## src/rtl/mem_access_unit.sv

```systemverilog
// Load/store front-end for the MEM stage: turns byte-addressed MIPS accesses into
// word-indexed data-memory accesses, with read-modify-write for sub-word stores.
module mem_access_unit #(
  parameter int unsigned ADDR_W = 8,
  parameter int unsigned CNT_W  = 8
) (
  input  logic              clk,
  input  logic              reset,
  input  logic              req_valid,
  input  logic              req_we,
  input  logic [1:0]        req_size,
  input  logic              req_sign,
  input  logic [31:0]       req_addr,
  input  logic [31:0]       req_wdata,
  output logic              stall,
  output logic              dm_we,
  output logic [31:0]       dm_addr,
  output logic [31:0]       dm_wdata,
  input  logic [31:0]       dm_rdata,
  output logic              ld_valid,
  output logic [31:0]       ld_data,
  output logic              misalign,
  output logic [CNT_W-1:0]  err_cnt
);

  typedef enum logic {IDLE, WRITE} state_e;

  state_e              state_q, state_d;
  logic [31:0]         merge_q, merge_d;
  logic [ADDR_W-1:0]   addr_q, addr_d;
  logic                ld_valid_q, ld_valid_d;
  logic [31:0]         ld_data_q, ld_data_d;
  logic                misalign_q, misalign_d;
  logic [CNT_W-1:0]    err_cnt_q, err_cnt_d;

  logic                stall_c, dm_we_c;
  logic                is_word, is_half, mis;
  logic [ADDR_W-1:0]   req_idx;
  logic [7:0]          lane_b;
  logic [15:0]         lane_h;
  logic [31:0]         merged;

  logic unused_addr_bits;
  assign unused_addr_bits = ^req_addr[31:ADDR_W+2];

  always_comb begin
    is_word = req_size[1];
    is_half = (req_size == 2'b01);
    mis     = (is_half && req_addr[0]) || (is_word && (req_addr[1:0] != 2'b00));
    req_idx = req_addr[ADDR_W+1:2];

    case (req_addr[1:0])
      2'd0:    lane_b = dm_rdata[7:0];
      2'd1:    lane_b = dm_rdata[15:8];
      2'd2:    lane_b = dm_rdata[23:16];
      default: lane_b = dm_rdata[31:24];
    endcase
    lane_h = req_addr[1] ? dm_rdata[31:16] : dm_rdata[15:0];

    merged = dm_rdata;
    if (is_half) begin
      if (req_addr[1]) merged[31:16] = req_wdata[15:0];
      else             merged[15:0]  = req_wdata[15:0];
    end else begin
      case (req_addr[1:0])
        2'd0:    merged[7:0]   = req_wdata[7:0];
        2'd1:    merged[15:8]  = req_wdata[7:0];
        2'd2:    merged[23:16] = req_wdata[7:0];
        default: merged[31:24] = req_wdata[7:0];
      endcase
    end

    state_d    = state_q;
    merge_d    = merge_q;
    addr_d     = addr_q;
    ld_valid_d = 1'b0;
    ld_data_d  = ld_data_q;
    misalign_d = 1'b0;
    err_cnt_d  = err_cnt_q;
    stall_c    = 1'b0;
    dm_we_c    = 1'b0;
    dm_addr    = {{(32-ADDR_W){1'b0}}, req_idx};
    dm_wdata   = req_wdata;

    case (state_q)
      WRITE: begin
        dm_we_c  = 1'b1;
        dm_addr  = {{(32-ADDR_W){1'b0}}, addr_q};
        dm_wdata = merge_q;
        state_d  = IDLE;
      end
      default: begin
        if (req_valid) begin
          if (mis) begin
            misalign_d = 1'b1;
            if (err_cnt_q != '1) err_cnt_d = err_cnt_q + CNT_W'(1);
          end else if (!req_we) begin
            ld_valid_d = 1'b1;
            if (is_word)      ld_data_d = dm_rdata;
            else if (is_half) ld_data_d = {{16{req_sign & lane_h[15]}}, lane_h};
            else              ld_data_d = {{24{req_sign & lane_b[7]}}, lane_b};
          end else if (is_word) begin
            dm_we_c = 1'b1;
          end else begin
            // Sub-word store: capture the merged word now, write it next cycle.
            stall_c = 1'b1;
            merge_d = merged;
            addr_d  = req_idx;
            state_d = WRITE;
          end
        end
      end
    endcase
  end

  // Gated by reset so an in-flight write is abandoned the instant reset asserts.
  assign stall = stall_c & reset;
  assign dm_we = dm_we_c & reset;

  always_ff @(posedge clk or negedge reset) begin
    if (!reset) begin
      state_q    <= IDLE;
      merge_q    <= '0;
      addr_q     <= '0;
      ld_valid_q <= 1'b0;
      ld_data_q  <= '0;
      misalign_q <= 1'b0;
      err_cnt_q  <= '0;
    end else begin
      state_q    <= state_d;
      merge_q    <= merge_d;
      addr_q     <= addr_d;
      ld_valid_q <= ld_valid_d;
      ld_data_q  <= ld_data_d;
      misalign_q <= misalign_d;
      err_cnt_q  <= err_cnt_d;
    end
  end

  assign ld_valid = ld_valid_q;
  assign ld_data  = ld_data_q;
  assign misalign = misalign_q;
  assign err_cnt  = err_cnt_q;

endmodule

```

## config.mk

```make
export PLATFORM = ihp-sg13g2
export DESIGN_NAME = mem_access_unit
export DESIGN_NICKNAME = d
export VERILOG_FILES = /design/src/rtl/mem_access_unit.sv
export SDC_FILE = /design/constraint.sdc
export NUM_CORES = 1
export LEC_CHECK = 0
export BUFFER_PORTS_ARGS = -buffer_cell sg13g2_buf_2
export CAP_MARGIN = 25
export CORE_MARGIN = 20
export CORE_UTILIZATION = 51
export CTS_CLUSTER_DIAMETER = 80
export CTS_CLUSTER_SIZE = 6
export DETAILED_ROUTE_END_ITERATION = 10
export PLACE_DENSITY = 0.83
export SETUP_SLACK_MARGIN = 0.02
export SLEW_MARGIN = 20
export SYNTH_ARGS = -nofsm -noshare
export SYNTH_HDL_FRONTEND = slang
export SYNTH_SLANG_ARGS = --single-unit
```

## constraint.sdc

```tcl
create_clock -name clk -period 1.4 [get_ports clk]
set_input_delay 0.28 -clock clk [delete_from_list [all_inputs] [get_ports clk]]
set_output_delay 0.28 -clock clk [all_outputs]
set_load 0.02 [all_outputs]
```

==> metrics.yaml, run 1 <==
run_status:
  outcome: "finished with violations"
  violations: "max-fanout violations, negative setup slack"
cts:
  clkSinkCount: 83
  cts_tree: "built"
  h-tree-depth: 4
  cts_made_buffers: 17
  clkTransAtPathRegs_ps: 30
  cts_root_buf: "buf_4"
  clock_path_buffers: 2
  clock_latency_ps: 340
routing:
  num_vias: 4706
  viasPerCell: 6.22
  wl_per_cell_microns: 32.0
  drc: 0
  first_pass_iters: 4
  drtAntennaViolNets: 0
  totalWireLength_microns: 24200
  drt_iter0_markers: 291
floorplan:
  io_pins: 211
  start_util_pct: 52.4
  rows: 34
  dieArea_sq_um: 29500
  taps: 0
  coreArea_sq_um: 16900
  die_h_microns: 172
  die_x_microns: 172
logic_synthesis:
  yosysTopAreaCellShare_pct: 45.9
  yosys_warnings: 1
  synthCells: 517
  synth_area_sq_um: 8860
  synthDistinctLibCells: 29
  synth_flop_cell: "dfrbpq_1"
  synth.avg_cell_area_sq_um: 17.1
  ys_seq_area_share_pct: 45.9
  yosysMostFrequentCell: "mux2_1"
  yosys-top-cells-count: "mux2_1, dfrbpq_1, inv_1"
  yosys.area.top_type: "dfrbpq_1"
  synth_area_leaders: "dfrbpq_1, mux2_1, a22oi_1, buf_1, nand2_1"
  ys_ff_latch: 83
worst_setup_path:
  cp-end-kind: "output port"
  cp.arrival_ps: 1130
  startpoint_type: "register"
  worstPathRequired_ps: 1120
  worstPathMaxFanout: 8
  worstSetupPathType: "register to output port"
power_and_ir_drop:
  peakVddDrop_v: 0.00806
  p_leak_nw: 435
  power.density_nw_per_um2: 623
  finalPower_mw: 7.16
timing:
  maxSlewHeadroom_pct: 84.1
  finalHoldViolations: 0
  finalCritPeriodShare_pct: 101
  fin_crit_ps: 1410
  drv_fanout: 1
  slew_viol_final: 0
  fin_skew_ps: 3.05
  max_freq_ghz: 0.710
  fin_ws_ps: -7.67
  whs_ps: 143
  finalSetupViolations: 1
  tightestPinTransition_ps: 398
  grt_setup_unrepaired: "yes"
final_layout:
  num_antenna_cells: 0
  fillers: 757
  multiInputGateArea_sq_um: 3960
  drive_gt1_share_pct: 29.3
  fin_util_pct: 68.1
  syn2layout_area_growth_pct: 29.9
  seqCellArea_sq_um: 4070
  nets: 849
global_route:
  grt_pass1_wl_microns: 34700
  antenna_found_initial: 0
  grt-ovfl-total: 0
  grt_usage_pct: 10.7
  grt_pass1_vias: 4737
  grt_max_degree: 17
placed_design:
  dp_hpwl_microns: 19300
  place_congestion: 0.570
  port_buffers: 164
worst_hold_path:
  hp-class: "input port to register"
job:
  maxCapViolCount: 0
kinds of logic after synthesis:
family | synth area share [%]
buf+inv | 9.48
mux | 19.7
other cells | 0.0819
simple gates | 9.50
compound gates | 15.0
xor+xnor | 0.328
flops | 45.9
stage by stage:
step	cell area (sq um)	setup TNS [ps]	setup slack, ps	instances
6_report	11500	-7.67	-7.67	757
5_1_grt	11500	-1120	-65.3	757
4_1_cts	11400	-158	-34.4	759
3_5_place_dp	10700	-109	-21.8	718
3_3_place_gp	10600	0	10.2	717
2_1_floorplan	9030	0	74.5	540
routing by layer:
layer   global-route usage [%]  routed length, microns  part of all wire [%]  vias to the layer above
Metal5                       0                      57                  0.24                        -
Metal4                   0.235                    1070                   4.4                        6
Metal3                    16.4                   10500                    43                      188
Metal1                       -                       -                     -                     2303
Metal2                    27.3                   12600                    52                     2209
registers in the layout, indices dropped and copies added (netlist names):
name / count
ld_valid: 1
merge_q: 32
err_cnt: 8
state_q: 1
addr_q: 8
ld_data: 32
misalign: 1
area by class of cell:
type	count	area share, %
tie	24	1.51
inverter	58	2.76
sequential	83	35.3
timing repair buffer	251	21.9
multi-input combinational	311	34.4
clock inverter	13	0.615
clock buffer	17	3.41
path summary, 6_finish.rpt:
| check | startpoint | endpoint | slack [ps] | cells after the start |
|---|---|---|---|---|
| max in group asynchronous | reset | ld_data[24]$_DFFE_PN0P_ | 720 | 4 |
| hold / removal | req_addr[7] | addr_q[5]$_DFFE_PN0P_ | 140 | 2 |
| setup reg to reg | state_q$_DFF_PN0_ | merge_q[6]$_DFFE_PN0P_ | 40 | 8 |
| min in group asynchronous | reset | ld_data[1]$_DFFE_PN0P_ | 320 | 2 |
| setup / recovery | state_q$_DFF_PN0_ | dm_addr[3] | -8 | 6 |
| hold reg to reg | ld_data[1]$_DFFE_PN0P_ | ld_data[1]$_DFFE_PN0P_ | 290 | 2 |
critical path: stages (launching register included):
cell,delay (ps)
dfrbpq_2,210
buf_8,90
buf_16,70
buf_16,70
buf_16,70
mux2_1,180
buf_8,90
report_power, final:
part / switching (mW) / internal (mW)
registers: 0.236 / 3.87
logic: 0.795 / 0.692
clock network: 0.676 / 0.890
cell usage in the layout, fill, tap and decap left out, drive strengths merged:
| cell | netlist | final |
|---|---|---|
| a21o | 23 | 23 |
| a21oi | 15 | 15 |
| a221oi | 18 | 18 |
| a22oi | 37 | 37 |
| and2 | 6 | 6 |
| and3 | 6 | 6 |
| and4 | 4 | 4 |
| buf | 64 | 268 |
| dfrbpq | 83 | 83 |
| inv | 58 | 71 |
| mux2 | 96 | 96 |
| nand2 | 43 | 43 |
| nand2b | 3 | 3 |
| nand3 | 4 | 4 |
| nand4 | 5 | 5 |
| nor2 | 1 | 1 |
| nor2b | 18 | 18 |
| nor3 | 3 | 3 |
| nor4 | 1 | 1 |
| o21ai | 26 | 26 |
| tielo | 1 | 24 |
| xnor2 | 1 | 1 |
| xor2 | 1 | 1 |
repair_timing:
action,4_1_cts,5_1_grt
setup endpoints to repair,39,78
gates resized for setup,24,18
setup buffers,11,0
pin swaps,6,1
hold buffers,0,0
Power figures use the tool's default switching activity.
==> inputs of run 2 (changes only) <==
--- a/config.mk
+++ b/config.mk
@@ -7,12 +7,14 @@
 export LEC_CHECK = 0
 export BUFFER_PORTS_ARGS = -buffer_cell sg13g2_buf_2
 export CAP_MARGIN = 25
+export CELL_PAD_IN_SITES_DETAIL_PLACEMENT = 1
+export CELL_PAD_IN_SITES_GLOBAL_PLACEMENT = 1
 export CORE_MARGIN = 20
-export CORE_UTILIZATION = 51
-export CTS_CLUSTER_DIAMETER = 80
+export CORE_UTILIZATION = 39
+export CTS_CLUSTER_DIAMETER = 40
 export CTS_CLUSTER_SIZE = 6
 export DETAILED_ROUTE_END_ITERATION = 10
-export PLACE_DENSITY = 0.83
+export PLACE_DENSITY = 0.82
 export SETUP_SLACK_MARGIN = 0.02
 export SLEW_MARGIN = 20
 export SYNTH_ARGS = -nofsm -noshare
==> run 2 against run 1 <==
  * The flow finishes with violations (max-fanout violations)
  * Register-to-register slack improved by 50 ps
  * Count of clock-buffer cells in the layout did not move
  * Flip-flop and latch count did not move
  * Fmax rose by 4.4%
  * Final area rose by 0.38%
  * Combinational power barely moved
  * Clock skew rose by 2.7 ps
  * Sequential share of layout area fell by 0.13 points
  * Wire length rose by 8.6%
  * Clock power rose by 62%
  * Sequential power barely moved
  * Critical endpoint is now stall
  * Largest cell class unchanged
==> metrics.yaml, run 2 (synthesized netlist as in run 1, its figures left out) <==
run_status:
  outcome: "finished with violations"
  violations: "max-fanout violations"
power_and_ir_drop:
  pwr-share-clk_pct: 31.4  # +9.5 points
  p_seq_share_pct: 50.7  # -6.7 points
  p_int_mw: 6.27  # +15%
  switching_share_pct: 22.7  # -1.1 points
  pwr-share-comb_pct: 18.0  # -2.8 points
  p_sw_mw: 1.84  # +8.0%
  peakVddDrop_v: 0.00945  # +17%
  p_leak_nw: 665  # +53%
  power.density_nw_per_um2: 703  # +13%
placed_design:
  port_buffers: 164  # unchanged
  place_congestion: 0.578  # +1.4%
  dp_hpwl_microns: 21200  # +10%
  placed_cell_area_sq_um: 10600  # -0.75%
routing:
  wl_per_cell_microns: 35.1  # +9.8%
  wl_metal3_microns: 11800  # +12%
  viasPerCell: 6.06  # -2.5%
  drc: 0  # unchanged
  drtAntennaViolNets: 0  # unchanged
  drt-metal2-wl_microns: 13600  # +7.9%
  num_vias: 4540  # -3.5%
  drt_iter0_markers: 266  # -8.6%
  totalWireLength_microns: 26300  # +8.6%
  first_pass_iters: 4  # unchanged
  wl_metal4_microns: 932  # -13%
timing:
  finalSetupViolations: 0  # -1
  fin_skew_ps: 5.80  # +2.74 ps
  tightestPinTransition_ps: 430  # +31.3 ps
  fin_crit_ps: 1350  # -58.8 ps
  finalCritPeriodShare_pct: 96.4  # -4.2 points
  drv_fanout: 1  # unchanged
  maxSlewHeadroom_pct: 82.9  # -1.2 points
  max_freq_ghz: 0.741  # +4.4%
  tns_ps: 0  # +7.67 ps
  grt_setup_unrepaired: "yes"
  slew_viol_final: 0  # unchanged
  finalHoldViolations: 0  # unchanged
job:
  maxCapViolCount: 0  # unchanged
worst_setup_path:
  startpoint_type: "register"
  worstPathMaxFanout: 3  # -5
  slowest_delay_ps: 220  # about the same
  crit_slowest_cell: "dfrbpq_2"
  worstPathRequired_ps: 1120  # about the same
  worstSetupPathType: "register to output port"
  path_cells: "nor2b_2, nand4_1, inv_2, and2_2, buf_8"
  cp-end-kind: "output port"
  cp.arrival_ps: 1070  # -60 ps
floorplan:
  die_x_microns: 191  # +11%
  die_h_microns: 191  # +11%
  io_pins: 211  # unchanged
  taps: 0  # unchanged
  rows: 39  # +15%
  start_util_pct: 40.0  # -12 points
  dieArea_sq_um: 36400  # +23%
  coreArea_sq_um: 22100  # +31%
final_layout:
  num_antenna_cells: 0  # unchanged
  layout_commonest_cell: "buf_2"
  drive_gt1_share_pct: 28.2  # -1.2 points
  final_cell_mix: "buf_2, mux2_1, dfrbpq_1"
  final_area_sq_um: 11600  # +0.38%
  syn2layout_area_growth_pct: 30.4
  nets: 841  # -0.94%
cts:
  h-tree-depth: 4  # unchanged
  clkTransAtPathRegs_ps: 30  # about the same
  cts_tree: "built"
  clkSinkCount: 83  # unchanged
  cts_hold_buf: 0  # unchanged
  cts_made_buffers: 17  # unchanged
  clock_path_buffers: 2  # unchanged
  cts_root_buf: "buf_8"
  clock_latency_ps: 300  # -40 ps
global_route:
  grt-ovfl-total: 0  # unchanged
  grt_pass1_vias: 4861  # +2.6%
  antenna_found_initial: 0  # unchanged
  grt_usage_pct: 9.47  # -1.2 points
  grt_pass1_wl_microns: 38000  # +9.6%
  grt_max_degree: 17  # unchanged
worst_hold_path:
  hp-class: "input port to register"
==> run 2: power groups by stage <==
stage | registers, mW | clock network [mW] | logic [mW]
final | 4.12 | 2.55 | 1.46
after global routing | 4.16 | 2.66 | 1.58
after CTS | 4.12 | 2.57 | 1.46
after detailed placement | 4.14 | 0 | 1.44
after global placement | 4.11 | 0 | 1.39
after floorplan | 4.23 | 0 | 0.678
==> run 2: path summary, 6_finish.rpt <==
kind / from / end / slack [ps] / cells past startpoint
max in group asynchronous: reset / addr_q[1]$_DFFE_PN0P_ / 430 / 5
min in group asynchronous: reset / merge_q[19]$_DFFE_PN0P_ / 270 / 1
worst max register to register: state_q$_DFF_PN0_ / addr_q[2]$_DFFE_PN0P_ / 90 / 8
worst max-delay path: state_q$_DFF_PN0_ / stall / 50 / 5
worst min register to register: ld_data[2]$_DFFE_PN0P_ / ld_data[2]$_DFFE_PN0P_ / 290 / 2
worst min-delay path: req_addr[7] / addr_q[5]$_DFFE_PN0P_ / 190 / 2
==> run 2: cell type report <==
class | instances | area [sq um]
Timing Repair Buffer | 243 | 2220
Clock buffer | 17 | 749
Multi-Input combinational cell | 311 | 3950
Clock inverter | 13 | 70.8
Sequential cell | 83 | 4070
Inverter | 58 | 318
Fill cell | 1521 | 10600
Tie cell | 24 | 174
==> run 2: metrics by stage <==
stage	power (mW)	cells	utilization, %	hold slack, ps	worst slack [ps]
6_report	8.12	749	52.2	187	51.1
3_3_place_gp	5.50	709	47.6	274	22.5
4_1_cts	8.15	746	51.8	166	19.2
5_1_grt	8.41	749	52.2	161	-30.3
3_5_place_dp	5.57	712	47.7	276	-26.8
2_1_floorplan	4.91	540	-	291	74.5
==> run 2: repair_timing <==
action / CTS / global route
pin swaps: 1 / 2
hold endpoints to repair: 0 / 0
endpoints found under the setup margin: 36 / 38
resized for setup: 12 / 12
setup buffers: 4 / 3
==> run 2: critical path, delay by kind of cell (launching register included) <==
family,cells,cell delay (ps)
buffers and inverters,2,160
DFF,1,220
and+or+nand+nor,3,390
==> run 2: routing by layer <==
metal / vias to the layer above / global-route usage (%) / part of all wire, %
Metal3: 96 / 15.0 / 45
Metal2: 2173 / 23.8 / 52
Metal5: - / 0 / 0
Metal1: 2271 / - / -
Metal4: 0 / 0.0863 / 3.5
==> inputs of run 3 (changes only) <==
--- a/config.mk
+++ b/config.mk
@@ -9,7 +9,7 @@
 export CAP_MARGIN = 25
 export CELL_PAD_IN_SITES_DETAIL_PLACEMENT = 1
 export CELL_PAD_IN_SITES_GLOBAL_PLACEMENT = 1
-export CORE_MARGIN = 20
+export CORE_MARGIN = 17
 export CORE_UTILIZATION = 39
 export CTS_CLUSTER_DIAMETER = 40
 export CTS_CLUSTER_SIZE = 6
==> run 3 against run 2 <==
  * The flow still finishes with violations (max-fanout violations)
  * Register-to-register slack better by 20 ps
  * First-iteration DRC count fell by 17%
  * Global-route usage up 0.34 points
  * Fmax grew 1.4%
  * Utilization up 0.19 points
  * Non-clock buffer count is 1 lower
  * Final area rose by 0.36%
  * Critical path depth unchanged
  * Critical path type unchanged
  * Critical endpoint is now dm_wdata[1]
==> metrics.yaml, run 3 (synthesized netlist as in run 1, its figures left out) <==
run_status:
  outcome: "finished with violations"
  violations: "max-fanout violations"
timing:
  tightestPinTransition_ps: 335  # -95.1 ps
  finalCritPeriodShare_pct: 95.0  # -1.3 points
  grt_setup_unrepaired: "no"
  tns_ps: 0  # unchanged
  finalSetupViolations: 0  # unchanged
  maxSlewHeadroom_pct: 86.7  # +3.8 points
  finalHoldViolations: 0  # unchanged
  fin_crit_ps: 1330  # -18.9 ps
  max_freq_ghz: 0.752  # +1.4%
  drv_fanout: 1  # unchanged
  slew_viol_final: 0  # unchanged
  fin_skew_ps: 6.65  # +0.848 ps
final_layout:
  layout_commonest_cell: "buf_2"
  num_antenna_cells: 0  # unchanged
  final_area_sq_um: 11600  # +0.36%
  fillers: 1509  # -0.79%
  final_cell_count_no_fill: 748  # -0.13%
  multiInputGateArea_sq_um: 3950  # about the same
  syn2layout_area_growth_pct: 30.9
  final_cell_mix: "buf_2, mux2_1, dfrbpq_1"
  drive_gt1_share_pct: 27.9  # -0.23 points
  nets: 840  # -0.12%
  seqCellArea_sq_um: 4070  # unchanged
cts:
  clock_latency_ps: 300  # about the same
  clock_path_buffers: 2  # unchanged
  h-tree-depth: 4  # unchanged
  cts_made_buffers: 17  # unchanged
  cts_tree: "built"
  cts_hold_buf: 0  # unchanged
  clkSinkCount: 83  # unchanged
  clkTransAtPathRegs_ps: 30  # about the same
  cts_root_buf: "buf_8"
worst_setup_path:
  startpoint_type: "register"
  worstPathMaxFanout: 8  # +5
  cp-end-kind: "output port"
  worstPathRequired_ps: 1120  # about the same
  worstSetupPathType: "register to output port"
  cp.arrival_ps: 1050  # -20 ps
  r2r_cells: 6  # -2
floorplan:
  taps: 0  # unchanged
  die_x_microns: 185  # -3.1%
  dieArea_sq_um: 34100  # -6.2%
  rows: 39  # unchanged
  start_util_pct: 40.0  # unchanged
  die_h_microns: 185  # -3.1%
  io_pins: 211  # unchanged
  coreArea_sq_um: 22100  # unchanged
routing:
  drc: 0  # unchanged
  wl_metal3_microns: 11300  # -4.4%
  first_pass_iters: 4  # unchanged
  drt-metal2-wl_microns: 13400  # -1.2%
  wl_per_cell_microns: 34.0  # -3.3%
  totalWireLength_microns: 25400  # -3.4%
  wl_metal4_microns: 723  # -22%
  drtAntennaViolNets: 0  # unchanged
  viasPerCell: 6.10  # +0.71%
  num_vias: 4566  # +0.57%
  drt_iter0_markers: 222  # -17%
global_route:
  antenna_found_initial: 0  # unchanged
  grt_max_degree: 17  # unchanged
  grt_pass1_vias: 4851  # -0.21%
  grt-ovfl-total: 0  # unchanged
  grt_pass1_wl_microns: 37100  # -2.3%
  grt_usage_pct: 9.81  # +0.34 points
worst_hold_path:
  whs_path_depth: 2  # unchanged
  hp-class: "input port to register"
power_and_ir_drop:
  power.density_nw_per_um2: 700  # -0.47%
  p_leak_nw: 665  # about the same
  peakVddDrop_v: 0.00948  # +0.36%
placed_design:
  placed_cell_area_sq_um: 10600  # +0.46%
  dp_hpwl_microns: 20600  # -2.8%
  port_buffers: 164  # unchanged
  place_congestion: 0.559  # -3.3%
  place_inst: 714  # +0.28%
job:
  maxCapViolCount: 0  # unchanged
-- run 3: changes by cell type in the layout (fill, tap and decap cells not counted) --
cell | previous run | this run
buf_2 | 176 | 175
buf_4 | 6 | 5
buf_16 | 16 | 18
and2_1 | 5 | 6
and2_2 | 1 | 0
buf_8 | 7 | 6
-- run 3: metal layers --
layer,track usage [%],vias up,part of all wire [%]
Metal5,0,-,0
Metal4,0.302,0,2.8
Metal3,15.1,110,44
Metal2,24.9,2169,53
Metal1,-,2287,-
-- run 3: where the power goes --
part	switching (mW)	total, mW	internal, mW
sequential	0.231	4.11	3.88
combinational	0.792	1.46	0.665
clock	0.805	2.54	1.74
total	1.83	8.11	6.28
-- run 3: what timing repair did --
item                                    in CTS  in global routing
pin swaps                                    0                  1
endpoints found under the setup margin      32                 21
gates cloned                                 0                  0
setup buffers                                1                  3
resized for setup                            9                  9
-- run 3: worst paths after layout --
path | from | end | slack, ps
min reg2reg | ld_data[2]$_DFFE_PN0P_ | ld_data[2]$_DFFE_PN0P_ | 290
min in group asynchronous | reset | ld_data[20]$_DFFE_PN0P_ | 350
max | state_q$_DFF_PN0_ | dm_wdata[1] | 70
max reg2reg | state_q$_DFF_PN0_ | merge_q[22]$_DFFE_PN0P_ | 110
min | req_addr[4] | addr_q[2]$_DFFE_PN0P_ | 180
max in group asynchronous | reset | addr_q[3]$_DFFE_PN0P_ | 650
-- run 3: cell type report --
cell class                      count  share of cell area (%)
Sequential cell                    83                    35.1
Multi-Input combinational cell    311                    34.0
Inverter                           58                    2.74
Clock inverter                     13                   0.610
Timing Repair Buffer              242                    19.6
Tie cell                           24                    1.50
Clock buffer                       17                    6.46
-- run 3: critical path, stage by stage (launching register included) --
cell      delay (ps)
dfrbpq_2         210
buf_8             90
buf_16            80
buf_4            100
mux2_1           170
buf_2            100
-- run 3: through the flow --
stage               worst slack, ps  utilization, %  hold WS [ps]  power (mW)
floorplan                      74.5               -           291        4.91
global placement               2.80            48.0           275        5.50
detailed placement            -13.1            48.0           287        5.58
CTS                            25.1            51.8           164        8.14
global route                   7.65            52.3           159        8.41
finish                         70.0            52.3           180        8.11
